[src/rtl/rand_index_sel_pkg.sv]
// Shared constants for the candidate-selection engine.
// Holds the move-count limit, the index/count widths and the FSM state
// encoding used by rand_index_sel.
package rand_index_sel_pkg;

  localparam int MAX_MOVE_COUNT = 256;
  localparam int IDX_W          = 8;   // index range 0..255
  localparam int CNT_W          = 9;   // count range 0..256
  localparam int SLICES         = 4;   // 8-bit slices tried per random word

  typedef enum logic [1:0] {
    ST_IDLE   = 2'd0,
    ST_SAMPLE = 2'd1,
    ST_DONE   = 2'd2
  } sel_state_t;

endpackage

[src/rtl/rand_index_sel_mask.sv]
// rand_mask_gen: combinational mask generator.
// Produces the smallest (2^k - 1) that covers count-1, so a masked random
// byte lands in [0, 2*count) and rejection sampling keeps its odds above 1/2.
// Ports:
//   i_count [8:0] : number of candidates, 0..256
//   o_mask  [7:0] : covering mask (0 for count 0 or 1)
module rand_mask_gen
  import rand_index_sel_pkg::*;
(
  input  logic [CNT_W-1:0] i_count,
  output logic [IDX_W-1:0] o_mask
);

  logic [IDX_W-1:0] w_m;
  logic [IDX_W-1:0] w_s;

  always_comb begin
    // 8-bit subtraction: count 256 wraps to 255, which is the wanted value.
    w_m = i_count[IDX_W-1:0] - 8'd1;
    // Smear the highest set bit downwards.
    w_s = w_m;
    w_s = w_s | (w_s >> 1);
    w_s = w_s | (w_s >> 2);
    w_s = w_s | (w_s >> 4);
    o_mask = (i_count == '0) ? '0 : w_s;
  end

endmodule

[src/rtl/rand_index_sel.sv]
// rand_index_sel: maps a free-running 32-bit random word to an unbiased
// index in [0, count) by rejection sampling. Four masked byte slices are
// tried per cycle; after MAX_WORDS fully rejected words a deterministic
// fallback folds slice 0 back into range.
// Ports:
//   clk, reset        : clock, synchronous active-high reset
//   rand_in [31:0]    : random word, used only while sampling
//   req_valid/ready   : request handshake, req_count [8:0] = 0..256
//   idx_valid/ready   : result handshake, result held until accepted
//   idx [7:0]         : selected index
//   idx_err           : request had count 0 (idx = 0)
//   idx_fallback      : result came from the fallback path
module rand_index_sel
  import rand_index_sel_pkg::*;
#(
  parameter int MAX_WORDS = 4   // legal 1..15
)(
  input  logic             clk,
  input  logic             reset,
  input  logic [31:0]      rand_in,
  input  logic             req_valid,
  input  logic [CNT_W-1:0] req_count,
  output logic             req_ready,
  output logic             idx_valid,
  output logic [IDX_W-1:0] idx,
  output logic             idx_err,
  output logic             idx_fallback,
  input  logic             idx_ready
);

  localparam logic [3:0] LAST_WORD = 4'(MAX_WORDS - 1);

  sel_state_t       r_state;
  logic [CNT_W-1:0] r_count;
  logic [IDX_W-1:0] r_mask;
  logic [3:0]       r_attempt;
  logic             r_valid;
  logic [IDX_W-1:0] r_idx;
  logic             r_err;
  logic             r_fb;

  logic [IDX_W-1:0]              w_req_mask;
  logic [SLICES-1:0][IDX_W-1:0]  w_slice;
  logic [SLICES-1:0]             w_hit;
  logic                          w_any;
  logic [IDX_W-1:0]              w_sel;
  logic [IDX_W-1:0]              w_fb_idx;

  rand_mask_gen u_mask (
    .i_count (req_count),
    .o_mask  (w_req_mask)
  );

  always_comb begin
    w_any = 1'b0;
    w_sel = '0;
    for (int i = 0; i < SLICES; i++) begin
      w_slice[i] = rand_in[8*i +: 8] & r_mask;
      // Zero-extend so count 256 accepts every slice.
      w_hit[i]   = {1'b0, w_slice[i]} < r_count;
    end
    // Scan high to low so the lowest accepted slice wins.
    for (int i = SLICES - 1; i >= 0; i--) begin
      if (w_hit[i]) begin
        w_any = 1'b1;
        w_sel = w_slice[i];
      end
    end
    // slice_0 >= count > (mask+1)/2 whenever this is used, so it stays in range.
    w_fb_idx = w_slice[0] - ((r_mask >> 1) + 8'd1);
  end

  always_ff @(posedge clk) begin
    if (reset) begin
      r_state   <= ST_IDLE;
      r_count   <= '0;
      r_mask    <= '0;
      r_attempt <= '0;
      r_valid   <= 1'b0;
      r_idx     <= '0;
      r_err     <= 1'b0;
      r_fb      <= 1'b0;
    end else begin
      case (r_state)
        ST_IDLE: begin
          if (req_valid) begin
            r_count   <= req_count;
            r_mask    <= w_req_mask;
            r_attempt <= '0;
            if (req_count == 9'd0) begin
              r_idx   <= '0;
              r_err   <= 1'b1;
              r_valid <= 1'b1;
              r_state <= ST_DONE;
            end else if (req_count == 9'd1) begin
              r_idx   <= '0;
              r_valid <= 1'b1;
              r_state <= ST_DONE;
            end else begin
              r_state <= ST_SAMPLE;
            end
          end
        end
        ST_SAMPLE: begin
          if (w_any) begin
            r_idx   <= w_sel;
            r_valid <= 1'b1;
            r_state <= ST_DONE;
          end else begin
            r_attempt <= r_attempt + 4'd1;
            if (r_attempt == LAST_WORD) begin
              r_idx   <= w_fb_idx;
              r_fb    <= 1'b1;
              r_valid <= 1'b1;
              r_state <= ST_DONE;
            end
          end
        end
        ST_DONE: begin
          if (idx_ready) begin
            r_valid <= 1'b0;
            r_idx   <= '0;
            r_err   <= 1'b0;
            r_fb    <= 1'b0;
            r_state <= ST_IDLE;
          end
        end
        default: r_state <= ST_IDLE;
      endcase
    end
  end

  assign req_ready    = (r_state == ST_IDLE);
  assign idx_valid    = r_valid;
  assign idx          = r_idx;
  assign idx_err      = r_err;
  assign idx_fallback = r_fb;

endmodule

[config.mk]
export PLATFORM = ihp-sg13g2
export DESIGN_NAME = rand_index_sel
export DESIGN_NICKNAME = d
export VERILOG_FILES = /design/src/rtl/rand_index_sel_pkg.sv /design/src/rtl/rand_index_sel_mask.sv /design/src/rtl/rand_index_sel.sv
export SDC_FILE = /design/constraint.sdc
export NUM_CORES = 1
export LEC_CHECK = 0
export ABC_CLOCK_PERIOD_IN_PS = 2800
export BUFFER_PORTS_ARGS = -buffer_cell sg13g2_buf_2
export CORE_UTILIZATION = 25
export CTS_BUF_LIST = sg13g2_buf_4 sg13g2_buf_8
export CTS_CLUSTER_DIAMETER = 100
export CTS_CLUSTER_SIZE = 6
export DETAILED_ROUTE_END_ITERATION = 10
export GPL_ROUTABILITY_DRIVEN = 0
export PLACE_DENSITY = 0.46
export SYNTH_ARGS = -nofsm -noshare
export SYNTH_HDL_FRONTEND = slang
export SYNTH_SLANG_ARGS = --single-unit
[constraint.sdc]
create_clock -name clk -period 2.8 [get_ports clk]
set_clock_uncertainty 0.05 [all_clocks]
set_input_delay 0.56 -clock clk [delete_from_list [all_inputs] [get_ports clk]]
set_output_delay 0.56 -clock clk [all_outputs]
set_load 0.01 [all_outputs]
* Word-level counts from Yosys, hierarchy flattened
Index checks and enable logic that the tools add are counted.
Cells by class: order comparisons 4, equality and inequality tests 11, $add $sub $neg 4, bitwise operators 7, multiplexer cells 38, reduce and logical (&&, ||, !) cells 12
Operators with widths (count):
- $mux W8 | 11
- $lt A8 B9 Y1 | 4
- $and A8 B8 Y8 | 4
- $pmux W8 S3 | 1
- $mux W1 | 13
- $mux W2 | 6
- $eq A9 B1 Y1 const B | 1
- $logic_not A9 Y1 | 1
- $add A7 B1 Y8 const B | 1
- $mux W4 | 2
- $ne A2 B2 Y1 const B | 4
- $or A8 B4 Y8 | 1
- $or A8 B6 Y8 | 1
- $or A8 B7 Y8 | 1
- $pmux W4 S2 | 1
- $reduce_and A4 Y1 | 2
- $sub A8 B1 Y8 const B | 1
- $sub A8 B8 Y8 | 1
- $pmux W2 S3 | 1
- $reduce_and A3 Y1 | 2
- $reduce_bool A2 Y1 | 3
- $reduce_and A5 Y1 | 1
- $add A4 B1 Y4 const B | 1
- $eq A4 B2 Y1 const B | 1
- 10 further kinds | 11
Storage, ports and cells: register bits 34, input port bits 45, word-level logic and storage cells 84, output and inout bits 12

* Depth between registers and ports, before layout
Gate-level depths: netlist of run 1.
word-level depth 8, gate-level depth with buffers 13, mapped depth without buffers 10

* By module
A second synthesis of run 1 with hierarchy kept.
Second synthesis, totals: cells, all modules 431, area total of the unflattened synthesis 5304.5 sq um
By module, submodules not included:
- rand_index_sel | cells an instance 396, sequential area each 1665.6 sq um, area an instance 4981.5 sq um, instances 1
- rand_mask_gen | cells an instance 35, sequential area each 0.0 sq um, area an instance 323.0 sq um, instances 1

* Least setup slack after synthesis of run 1
OpenSTA, ideal clock, no wires.
path kind input-to-reg, from input rand_in[9], to register r_idx[2], in the netlist idx[2], stages on the path 12, data required time 2612 ps, path slack 717 ps, buffers on the path 2, data arrival time 1895 ps, setup time 138 ps, cells stage by stage nand2_1 a22oi_1 nor3_1 a221oi_1 o21ai_1 buf_4 a21oi_2 nand4_1 o21ai_1 buf_8 a21oi_2 a221oi_1
On the way: longest elaborated chain between the ends 6, elaborated cells on any way between the ends 10, classes of those cells order compare (1); eq/ne (1); mux (6); bitwise (1); reduce/logical (1)
Ends and longest elaborated chain:
- start, declared | RTL line rand_index_sel.sv:20 | input logic [31:0] rand_in,
- $and A8 B8 Y8 (*) | RTL line rand_index_sel.sv:58 | w_slice[i] = rand_in[8*i +: 8] & r_mask;
- $lt A8 B9 Y1 (*) | RTL line rand_index_sel.sv:60 | w_hit[i] = {1'b0, w_slice[i]} < r_count;
- $mux W1 / $mux W8 (equally long branches) (2 in series) | RTL line rand_index_sel.sv:64 | if (w_hit[i]) begin
- $ne A3 B3 Y1 (no source line) / $mux W8 (equally long branches)
- $reduce_and A5 Y1 (no source line) / $pmux W8 S3 (equally long branches)
- end signal, assigned | RTL line rand_index_sel.sv:106 | r_idx <= w_sel;
- end signal, assigned | RTL line rand_index_sel.sv:112 | r_idx <= w_fb_idx;
- end, declared | RTL line rand_index_sel.sv:38 | logic [IDX_W-1:0] r_idx;
Every way passes the cells marked *; elsewhere a longest branch is shown, timed or not. A chain may end at the register's enable or synchronous reset.

* Final worst setup path of run 1
from input req_count[0], to register r_idx[4], in the netlist idx[4]
On the way: longest elaborated chain between the ends 4, elaborated cells on any way between the ends 7, classes of those cells eq/ne (2); mux (3); reduce/logical (2)
Ends and longest elaborated chain:
- start, declared | RTL line rand_index_sel.sv:22 | input logic [CNT_W-1:0] req_count,
- $logic_not A9 Y1 | RTL line rand_index_sel.sv:90 | if (req_count == 9'd0) begin
- $mux W8 | RTL line rand_index_sel.sv:90
- $mux W8 | RTL line rand_index_sel.sv:86 | if (req_valid) begin
- $pmux W8 S3 | RTL line rand_index_sel.sv:84 | case (r_state)
Several ways; a longest one is shown, not always the timed one. The select of a mux whose other input is x is not followed.

==> impl_metrics.tcl, run 1 <==
set metrics [dict create \
    status "complete, no violations" \
    crit_path_start "req_count[0]" \
    grt_pass1_wl_um 21400 \
    hpwl_um 12000 \
    timing.final.max_slew_violations 0 \
    ff2ff_path_depth 13 \
    rsz0062_at_grt "false" \
    yosys_most_used_dff "dfrbpq_1" \
    drive_gt1_frac 0.142 \
    cts.path.max_buffers 2 \
    grt_pass1_vias 3184 \
    clock-sinks 34 \
    h-tree-depth 3 \
    antenna_found_initial 0 \
    dieWidth_um 182 \
    power.leakage_nw 940 \
    rows 38 \
    tns_ns 0 \
    dp.cells 506 \
    post-cts-setup-buffers 0 \
    dieArea_um2 33000 \
    wirelength_metal2_um 7130 \
    synth_cell_types 37 \
    ys_seq_area_frac 0.309 \
    route.metal3.wl_um 6540 \
    syn2layout_area_growth_pct 14.2 \
    vias_per_cell 5.95 \
    cp_max_fo 7 \
    fin_cells 521 \
    metal4_length_um 474 \
    routedWlPerCell_um 27.2 \
    clkLatencyLatePin_ns 0.17 \
    hp-start "idx_fallback$_SDFFE_PP0P_" \
    clock-root-buffer "buf_8" \
    gr-usage-all-layers 0.0580 \
    start_kind "input port" \
    relSlewSlack 0.831 \
    place_ws_ns 0.222 \
    layout_setup_ws_ns 0.414 \
    cp.required_ns 2.79 \
    wl_um 14200 \
    synth_area_um2 5380 \
    num_vias 3102 \
    yosysWarnings 1 \
    min_period_ns 2.39 \
    grt-ovfl-total 0 \
    setup_viol 0 \
    endpoint_kind "flop" \
    detail-route-antenna-nets 0 \
    hold_viol 0 \
    powerDensity_nw_per_um2 257 \
    r2r_start "r_mask[4]$_SDFFE_PP0P_" \
    final_cell_mix "76 x nand2_1, 56 x buf_2, 38 x o21ai_1" \
    fmax_mhz 419 \
    start_util 0.256 \
    finalCritPeriodShare 0.852 \
    numCtsBuffers 9 \
    hp-class "flop to flop" \
    synthCells 424 \
    maxCapViolations 0 \
    mostFrequentLayoutCell "nand2_1" \
    final_nets 562 \
    cts_tree "built" \
    first_pass_iters 4 \
    drt-initial-drc-count 159 \
    cp-endpoint "idx[4]$_SDFFE_PP0P_" \
    arrival_ns 2.38 \
    antenna_cells 0 \
    top_layer_used "Metal4" \
    die_h_um 182 \
    fanout_violations 0 \
    ir_drop_uv 2020 \
    rrSetupSlack_ns 0.58 \
    drc 0 \
    r2r-end "idx[0]$_SDFFE_PP0P_" \
    boundaryPins 57 \
    portBuffers 56 \
    synth_area_per_cell_um2 12.7 \
    grt_max_degree 9 \
    cts_hold_buf 0 \
    crit_type "input port to flop" \
    core_um2 21000 \
    cts_resized 0 \
    clk_pin_slew_ns 0.03 \
    ys_seq_elements 34 \
    worst_slew_pin_slew_ns 0.424 \
    nWellTaps 0 \
]
==> kinds of logic after synthesis <==
logic type	Yosys count	share of synthesized area
flops	34	0.309
other cells	1	0.00135
buf+inv	54	0.0978
compound gates	108	0.205
xor+xnor	14	0.0378
mux	1	0.00337
simple gates	212	0.346
==> worst min path at each step <==
stage / endpoint / depth (start not counted) / slack (ns)
5_1_grt: idx_fallback$_SDFFE_PP0P_ / 2 / 0.26
6_report: idx_fallback$_SDFFE_PP0P_ / 2 / 0.23
4_1_cts: idx_fallback$_SDFFE_PP0P_ / 2 / 0.25
3_5_place_dp: idx_fallback$_SDFFE_PP0P_ / 2 / 0.24
3_3_place_gp: idx_fallback$_SDFFE_PP0P_ / 2 / 0.23
2_1_floorplan: idx_fallback$_SDFFE_PP0P_ / 2 / 0.24
==> synth_stat cells (all sizes together), types with 5 or more instances <==
cell / number / share of area
nand4: 5 / 0.010
a22oi: 18 / 0.036
nor2b: 10 / 0.017
a221oi: 12 / 0.032
nand3b: 11 / 0.026
nand2b: 15 / 0.026
o21ai: 38 / 0.064
dfrbpq: 34 / 0.31
nand2: 76 / 0.10
a21oi: 36 / 0.063
nor2: 30 / 0.042
and2: 14 / 0.024
nor3: 18 / 0.030
xnor2: 11 / 0.030
inv: 23 / 0.023
buf: 31 / 0.074
nand3: 18 / 0.030
==> metal layers <==
metal,vias up,global-route usage
Metal1,1649,-
Metal4,0,0
Metal2,1390,0.142
Metal3,63,0.0948
Metal5,-,0
==> cell type report <==
class	instances	area, um2
clock buffer	9	212
clock inverter	6	32.7
fill	1491	14900
inverter	23	125
multi-input combinational	335	3180
sequential	34	1670
tie	34	247
timing repair buffer	80	682
==> critical path, cell delays in order <==
cell and delay [ns]:
buf_2 0.08, nor3_1 0.19, nor2b_1 0.23, nand4_1 0.27
a21oi_1 0.19, nor2b_1 0.08, nor3_1 0.19, o21ai_1 0.09
buf_1 0.16, or3_2 0.23, o21ai_1 0.10
==> state kept, by name, summed over array words and instances (netlist names) <==
signal        count
r_mask            8
r_count           9
idx_fallback      1
r_state           2
idx_err           1
idx_valid         1
idx               8
r_attempt         4
==> through the flow <==
step / power (mW) / util / cell area [um2] / hold WS (ns)
after floorplan: 1.08 / - / 5620 / 0.237
after detailed placement: 1.19 / 0.281 / 5900 / 0.238
after global routing: 1.67 / 0.292 / 6150 / 0.262
after global placement: 1.20 / 0.281 / 5900 / 0.233
after CTS: 1.59 / 0.292 / 6150 / 0.246
final: 1.58 / 0.292 / 6150 / 0.234
==> report_power, final <==
group | switching (mW) | internal (mW) | total (mW)
registers | 0.0286 | 0.707 | 0.736
clock network | 0.150 | 0.242 | 0.393
logic | 0.285 | 0.167 | 0.452
(Power assumes the default switching activity.)
==> run 2: changes to the inputs <==
Settings changed: ABC_AREA from default to 1, ABC_CLOCK_PERIOD_IN_PS 2800 to 2160, PLACE_DENSITY 0.46 to 0.48, SETUP_SLACK_MARGIN from default to 0.05.
Clock period 2.8 ns to 2.16 ns, I/O delays scaled along.
==> run 2 against run 1 <==
Against the previous run: via count increased by 3.6%; worst hold slack gained 0.012 ns; power rose by 39%; setup slack got worse by 0.20 ns; clock-buffer cell count did not move; sequential power grew 34%; register-to-register slack got worse by 0.31 ns; critical endpoint unchanged; largest power group unchanged; highest routed layer is now Metal5.
==> impl_metrics.tcl, run 2 <==
set metrics [dict create \
    relSlewSlack 0.889 \
    p_clk_frac 0.236 \
    boundaryPins 57 \
    drc 0 \
    clock-sinks 34 \
    comb_power_share 0.319 \
    n_fill_cell 1509 \
    ys_seq_elements 34 \
    antenna_found_initial 0 \
    cts_resized 0 \
    setup_viol 0 \
    first_pass_iters 4 \
    yosysMostFrequentCell "nand2_1" \
    fanout_violations 0 \
    cpMostUsedCell "nand2_1" \
    dp.cells 581 \
    nWellTaps 0 \
    grt_max_degree 9 \
    fin_util 0.307 \
    p_int_mw 1.52 \
    max_stage_delay_ns 0.20 \
    rows 38 \
    clock-root-buffer "buf_8" \
    grt-ovfl-total 0 \
    seq_power_share 0.446 \
    sw_frac_of_total 0.312 \
    fin_area_um2 6420 \
    status "complete, no violations" \
    gr-usage-all-layers 0.0595 \
    yosysWarnings 1 \
    rrSetupSlack_ns 0.27 \
    hp-class "flop to flop" \
    fin_cells 596 \
    drt-initial-drc-count 159 \
    p_sw_mw 0.688 \
    slowest_stage "nand4_1" \
    mostFrequentLayoutCell "nand2_1" \
    final_cell_mix "142 x nand2_1, 71 x inv_1, 59 x buf_2" \
    ir_drop_uv 8090 \
    finalCritPeriodShare 0.901 \
    final_nets 637 \
    cts_tree "built" \
    placed_area_um2 6170 \
    worst_slew_pin_slew_ns 0.278 \
    cts.path.max_buffers 2 \
    hold_slack_ns 0.246 \
    cp_max_fo 5 \
    clkLatencyLatePin_ns 0.18 \
    routedWlPerCell_um 23.7 \
    hpwl_um 12000 \
    syn2layout_area_growth_pct 19.8 \
    min_period_ns 1.95 \
    crit_type "input port to flop" \
    timing.final.max_slew_violations 0 \
    ys_seq_area_frac 0.311 \
    synth.area.top_cells "dfrbpq_1 31%, nand2_1 19%, inv_1 6.6%" \
    drive_gt1_frac 0.185 \
    cts_hold_buf 0 \
    antenna_cells 0 \
    rsz0062_at_grt "false" \
    wl_um 14100 \
    h-tree-depth 3 \
    maxCapViolations 0 \
    powerDensity_nw_per_um2 343 \
    synth_cell_types 25 \
    numCtsBuffers 9 \
    power.leakage_nw 917 \
    portBuffers 56 \
    synthCells 477 \
    fmax_mhz 514 \
    dieWidth_um 181 \
    hold_viol 0 \
    endpoint_kind "flop" \
    post-cts-setup-buffers 0 \
    synth.largest_area_cell "dfrbpq_1" \
    cp_top_family "simple AND/OR/NAND/NOR gates" \
    clk_pin_slew_ns 0.03 \
    grt_pass1_wl_um 22000 \
    synth_area_per_cell_um2 11.2 \
    cp.required_ns 2.16 \
    worstPathCellList "buf_2 -> nand2_1 -> nor2_1 -> nor2_1 -> nand2_1 -> nand2_1 -> nand2_1 -> nand2_1 -> a21oi_2 -> nand4_1 -> nor3_2 -> a21oi_2 -> nand2_2 -> buf_1 -> a21oi_2 -> nor2_2" \
    yosys_most_used_dff "dfrbpq_1" \
    die_h_um 181 \
    arrival_ns 1.95 \
    start_kind "input port" \
    detail-route-antenna-nets 0 \
    start_util 0.256 \
    num_vias 3214 \
    synth_top_area_share 0.311 \
    power_mw 2.21 \
    top_register "r_count" \
    crit_buf_inv 2 \
    dieArea_um2 32900 \
    synth_commonest_cells "143 x nand2_1, 65 x inv_1, 48 x nor2_1" \
    largest_reg_flops 9 \
    core_um2 21000 \
    grt_pass1_vias 3377 \
    synth_area_um2 5360 \
    vias_per_cell 5.39 \
]
## run 2: cell types whose count changed after synthesis, sizes merged, moves of 5 or more
cell,before,now
nand2,76,162
nor3,18,10
nor2,30,55
inv,23,65
a221oi,12,1
o21ai,38,31
nand2b,15,3
buf,31,15
nand3b,11,0
and2,14,2
a21oi,36,41
## run 2: cell type report
type	count	area [um2]	area share
clock inverter	6	32.7	0.00508
timing repair buffer	86	748	0.116
clock buffer	9	212	0.0330
tie	34	247	0.0384
sequential	34	1670	0.259
inverter	65	354	0.0551
multi-input combinational	362	3170	0.493
## run 2: logic make-up after synthesis
kind of cell / share of synthesized area
simple gates: 0.392
xor+xnor: 0.0298
other cells: 0.00135
flops: 0.311
compound gates: 0.167
buf+inv: 0.0991
## run 2: metrics by stage
| step | worst slack (ns) | TNS [ns] |
|---|---|---|
| finish | 0.213 | 0 |
| global placement | 0.0430 | 0 |
| global route | 0.0504 | 0 |
| floorplan | 0.312 | 0 |
| detailed placement | -0.00568 | -0.0148 |
| CTS | 0.177 | 0 |
## run 2: path summary, 6_finish.rpt
check | start | endpoint | cells past startpoint
worst max-delay path | rand_in[2] | idx[4]$_SDFFE_PP0P_ | 16
worst min-delay path | r_attempt[1]$_SDFFE_PP0P_ | r_attempt[1]$_SDFFE_PP0P_ | 2
worst max register to register | r_mask[1]$_SDFFE_PP0P_ | idx[4]$_SDFFE_PP0P_ | 15
worst min register to register | r_attempt[1]$_SDFFE_PP0P_ | r_attempt[1]$_SDFFE_PP0P_ | 2
## run 2: power groups by stage
stage	Combinational, mW	Clock, mW	Sequential [mW]
after floorplan	0.474	0	0.976
after global placement	0.705	0	0.990
after detailed placement	0.702	0	0.991
after CTS	0.706	0.535	0.983
after global routing	0.793	0.566	0.990
final	0.703	0.519	0.983
## run 2: worst min-delay path, delay by kind of cell, from the launching register on
family / cells / cell delay (ns)
AOI/OAI and AO/OA: 1 / 0.05
and+or+nand+nor: 1 / 0.04
DFF: 1 / 0.18
## run 2: routing by layer
| metal | up-vias | wire length (um) | GRT usage |
|---|---|---|---|
| Metal1 | 1738 | - | - |
| Metal2 | 1426 | 7560 | 0.147 |
| Metal3 | 46 | 6400 | 0.0963 |
| Metal4 | 4 | 151 | 0 |
| Metal5 | - | 10 | 0 |
==> run 3: changes to the inputs <==
Settings changed: ABC_CLOCK_PERIOD_IN_PS 2160 to default, CORE_UTILIZATION 25 to 45, PLACE_DENSITY 0.48 to 0.74.
==> run 3 against run 2 <==
Against the previous run: power down 9.8%; clock power down 36%; global-route usage up 2.6 points; cell count down 1.3%; setup slack better by 0.053 ns; final area down 2.3%; die area down 37%; register-to-register slack better by 0.03 ns; largest power group unchanged; highest routed layer unchanged.
==> impl_metrics.tcl, run 3 (synthesis gave the netlist of run 2 again) <==
set metrics [dict create \
    status "complete, no violations" \
    cp_max_fo 8 \
    arrival_ns 1.95 \
    endpoint_kind "flop" \
    max_stage_delay_ns 0.18 \
    hp-class "flop to flop" \
    mostFrequentLayoutCell "nand2_1" \
    final_nets 629 \
    start_kind "input port" \
    gr-usage-all-layers 0.0856 \
    drt-initial-drc-count 238 \
    antenna_cells 0 \
    core_um2 11500 \
    numCtsBuffers 9 \
    relSlewSlack 0.895 \
    slowest_stage "nand3_1" \
    rows 28 \
    wl_um 12800 \
    rsz0062_at_grt "false" \
    num_vias 3306 \
    drive_gt1_frac 0.180 \
    cts.path.max_buffers 2 \
    hold_viol 0 \
    worst_slew_pin_slew_ns 0.264 \
    timing.final.max_slew_violations 0 \
    cp_top_family "simple AND/OR/NAND/NOR gates" \
    vias_per_cell 5.62 \
    ir_drop_uv 3790 \
    crit_buf_inv 2 \
    fin_util 0.547 \
    finalCritPeriodShare 0.877 \
    die_h_um 144 \
    grt-ovfl-total 0 \
    start_util 0.467 \
    routedWlPerCell_um 21.8 \
    antenna_found_initial 0 \
    portBuffers 56 \
    clock-root-buffer "buf_4" \
    detail-route-antenna-nets 0 \
    clk_pin_slew_ns 0.04 \
    power.leakage_nw 335 \
    cts_hold_buf 0 \
    fanout_violations 0 \
    cp.required_ns 2.22 \
    n_fill_cell 756 \
    maxCapViolations 0 \
    nWellTaps 0 \
    cts_tree "built" \
    cts_resized 0 \
    boundaryPins 57 \
    powerDensity_nw_per_um2 317 \
    clkLatencyLatePin_ns 0.24 \
    worstPathCellList "buf_2 -> nor3_2 -> nand3_1 -> o21ai_1 -> nand3_1 -> nor3_2 -> nand3_1 -> nand2_2 -> nand2_2 -> a21oi_2 -> nand2_2 -> buf_8 -> nand2_2 -> nand2_2 -> nor2_2" \
    grt_pass1_wl_um 20200 \
    tns_ns 0 \
    final_cell_mix "143 x nand2_1, 71 x inv_1, 56 x buf_2" \
    grt_max_degree 9 \
    crit_type "input port to flop" \
    cpMostUsedCell "nand2_2" \
    hpwl_um 10700 \
    grt_pass1_vias 3246 \
    fmax_mhz 528 \
    top_register "r_count" \
    post-cts-setup-buffers 0 \
    dieArea_um2 20800 \
    min_period_ns 1.89 \
    first_pass_iters 5 \
    h-tree-depth 3 \
    clock-sinks 34 \
    dieWidth_um 144 \
    setup_viol 0 \
    syn2layout_area_growth_pct 17.1 \
    drc 0 \
    largest_reg_flops 9 \
]
==> run 3: metal layers <==
metal,share of wire,GRT usage,routed length (um),up-vias
Metal4,0.075,0.00329,956,7
Metal1,-,-,-,1713
Metal2,0.51,0.228,6520,1447
Metal5,0.0041,0,52,-
Metal3,0.41,0.125,5290,139
==> run 3: layout make-up <==
cell class	instances	area, um2	share of cell area
clock buffers	9	131	0.0208
clock inverters	6	32.7	0.00520
inverters	65	354	0.0563
multi-input cells	362	3160	0.503
flip-flops and latches	34	1670	0.265
tie cells	34	247	0.0393
repair buffers	78	691	0.110
==> run 3: per-stage QoR <==
step	power (mW)	std cells	setup slack, ns	cell area, um2	hold WS, ns
finish	1.99	588	0.266	6280	0.257
global route	2.11	588	0.0752	6280	0.271
CTS	1.99	588	0.250	6280	0.258
detailed placement	1.66	573	0.00200	6120	0.247
global placement	1.64	573	0.0607	6120	0.240
floorplan	1.45	510	0.312	5600	0.225
==> run 3: worst paths after layout <==
path | slack (ns) | cells after the start | startpoint | end
max | 0.27 | 15 | req_count[2] | idx[5]$_SDFFE_PP0P_
min reg2reg | 0.26 | 2 | idx_err$_SDFFE_PP0P_ | idx_err$_SDFFE_PP0P_
max reg2reg | 0.30 | 15 | r_mask[1]$_SDFFE_PP0P_ | r_attempt[3]$_SDFFE_PP0P_
min | 0.26 | 2 | idx_err$_SDFFE_PP0P_ | idx_err$_SDFFE_PP0P_
==> run 3: report_power, final <==
group          internal, mW  total (mW)  switching (mW)
clock network         0.161       0.333           0.172
registers             0.938       0.980          0.0429
logic                 0.247       0.675           0.428
==> run 3: tightest hold or removal path, stage by stage, from the launching register on <==
cell      delay, ns
dfrbpq_1       0.18
nor2_1         0.06
nor3_1         0.04
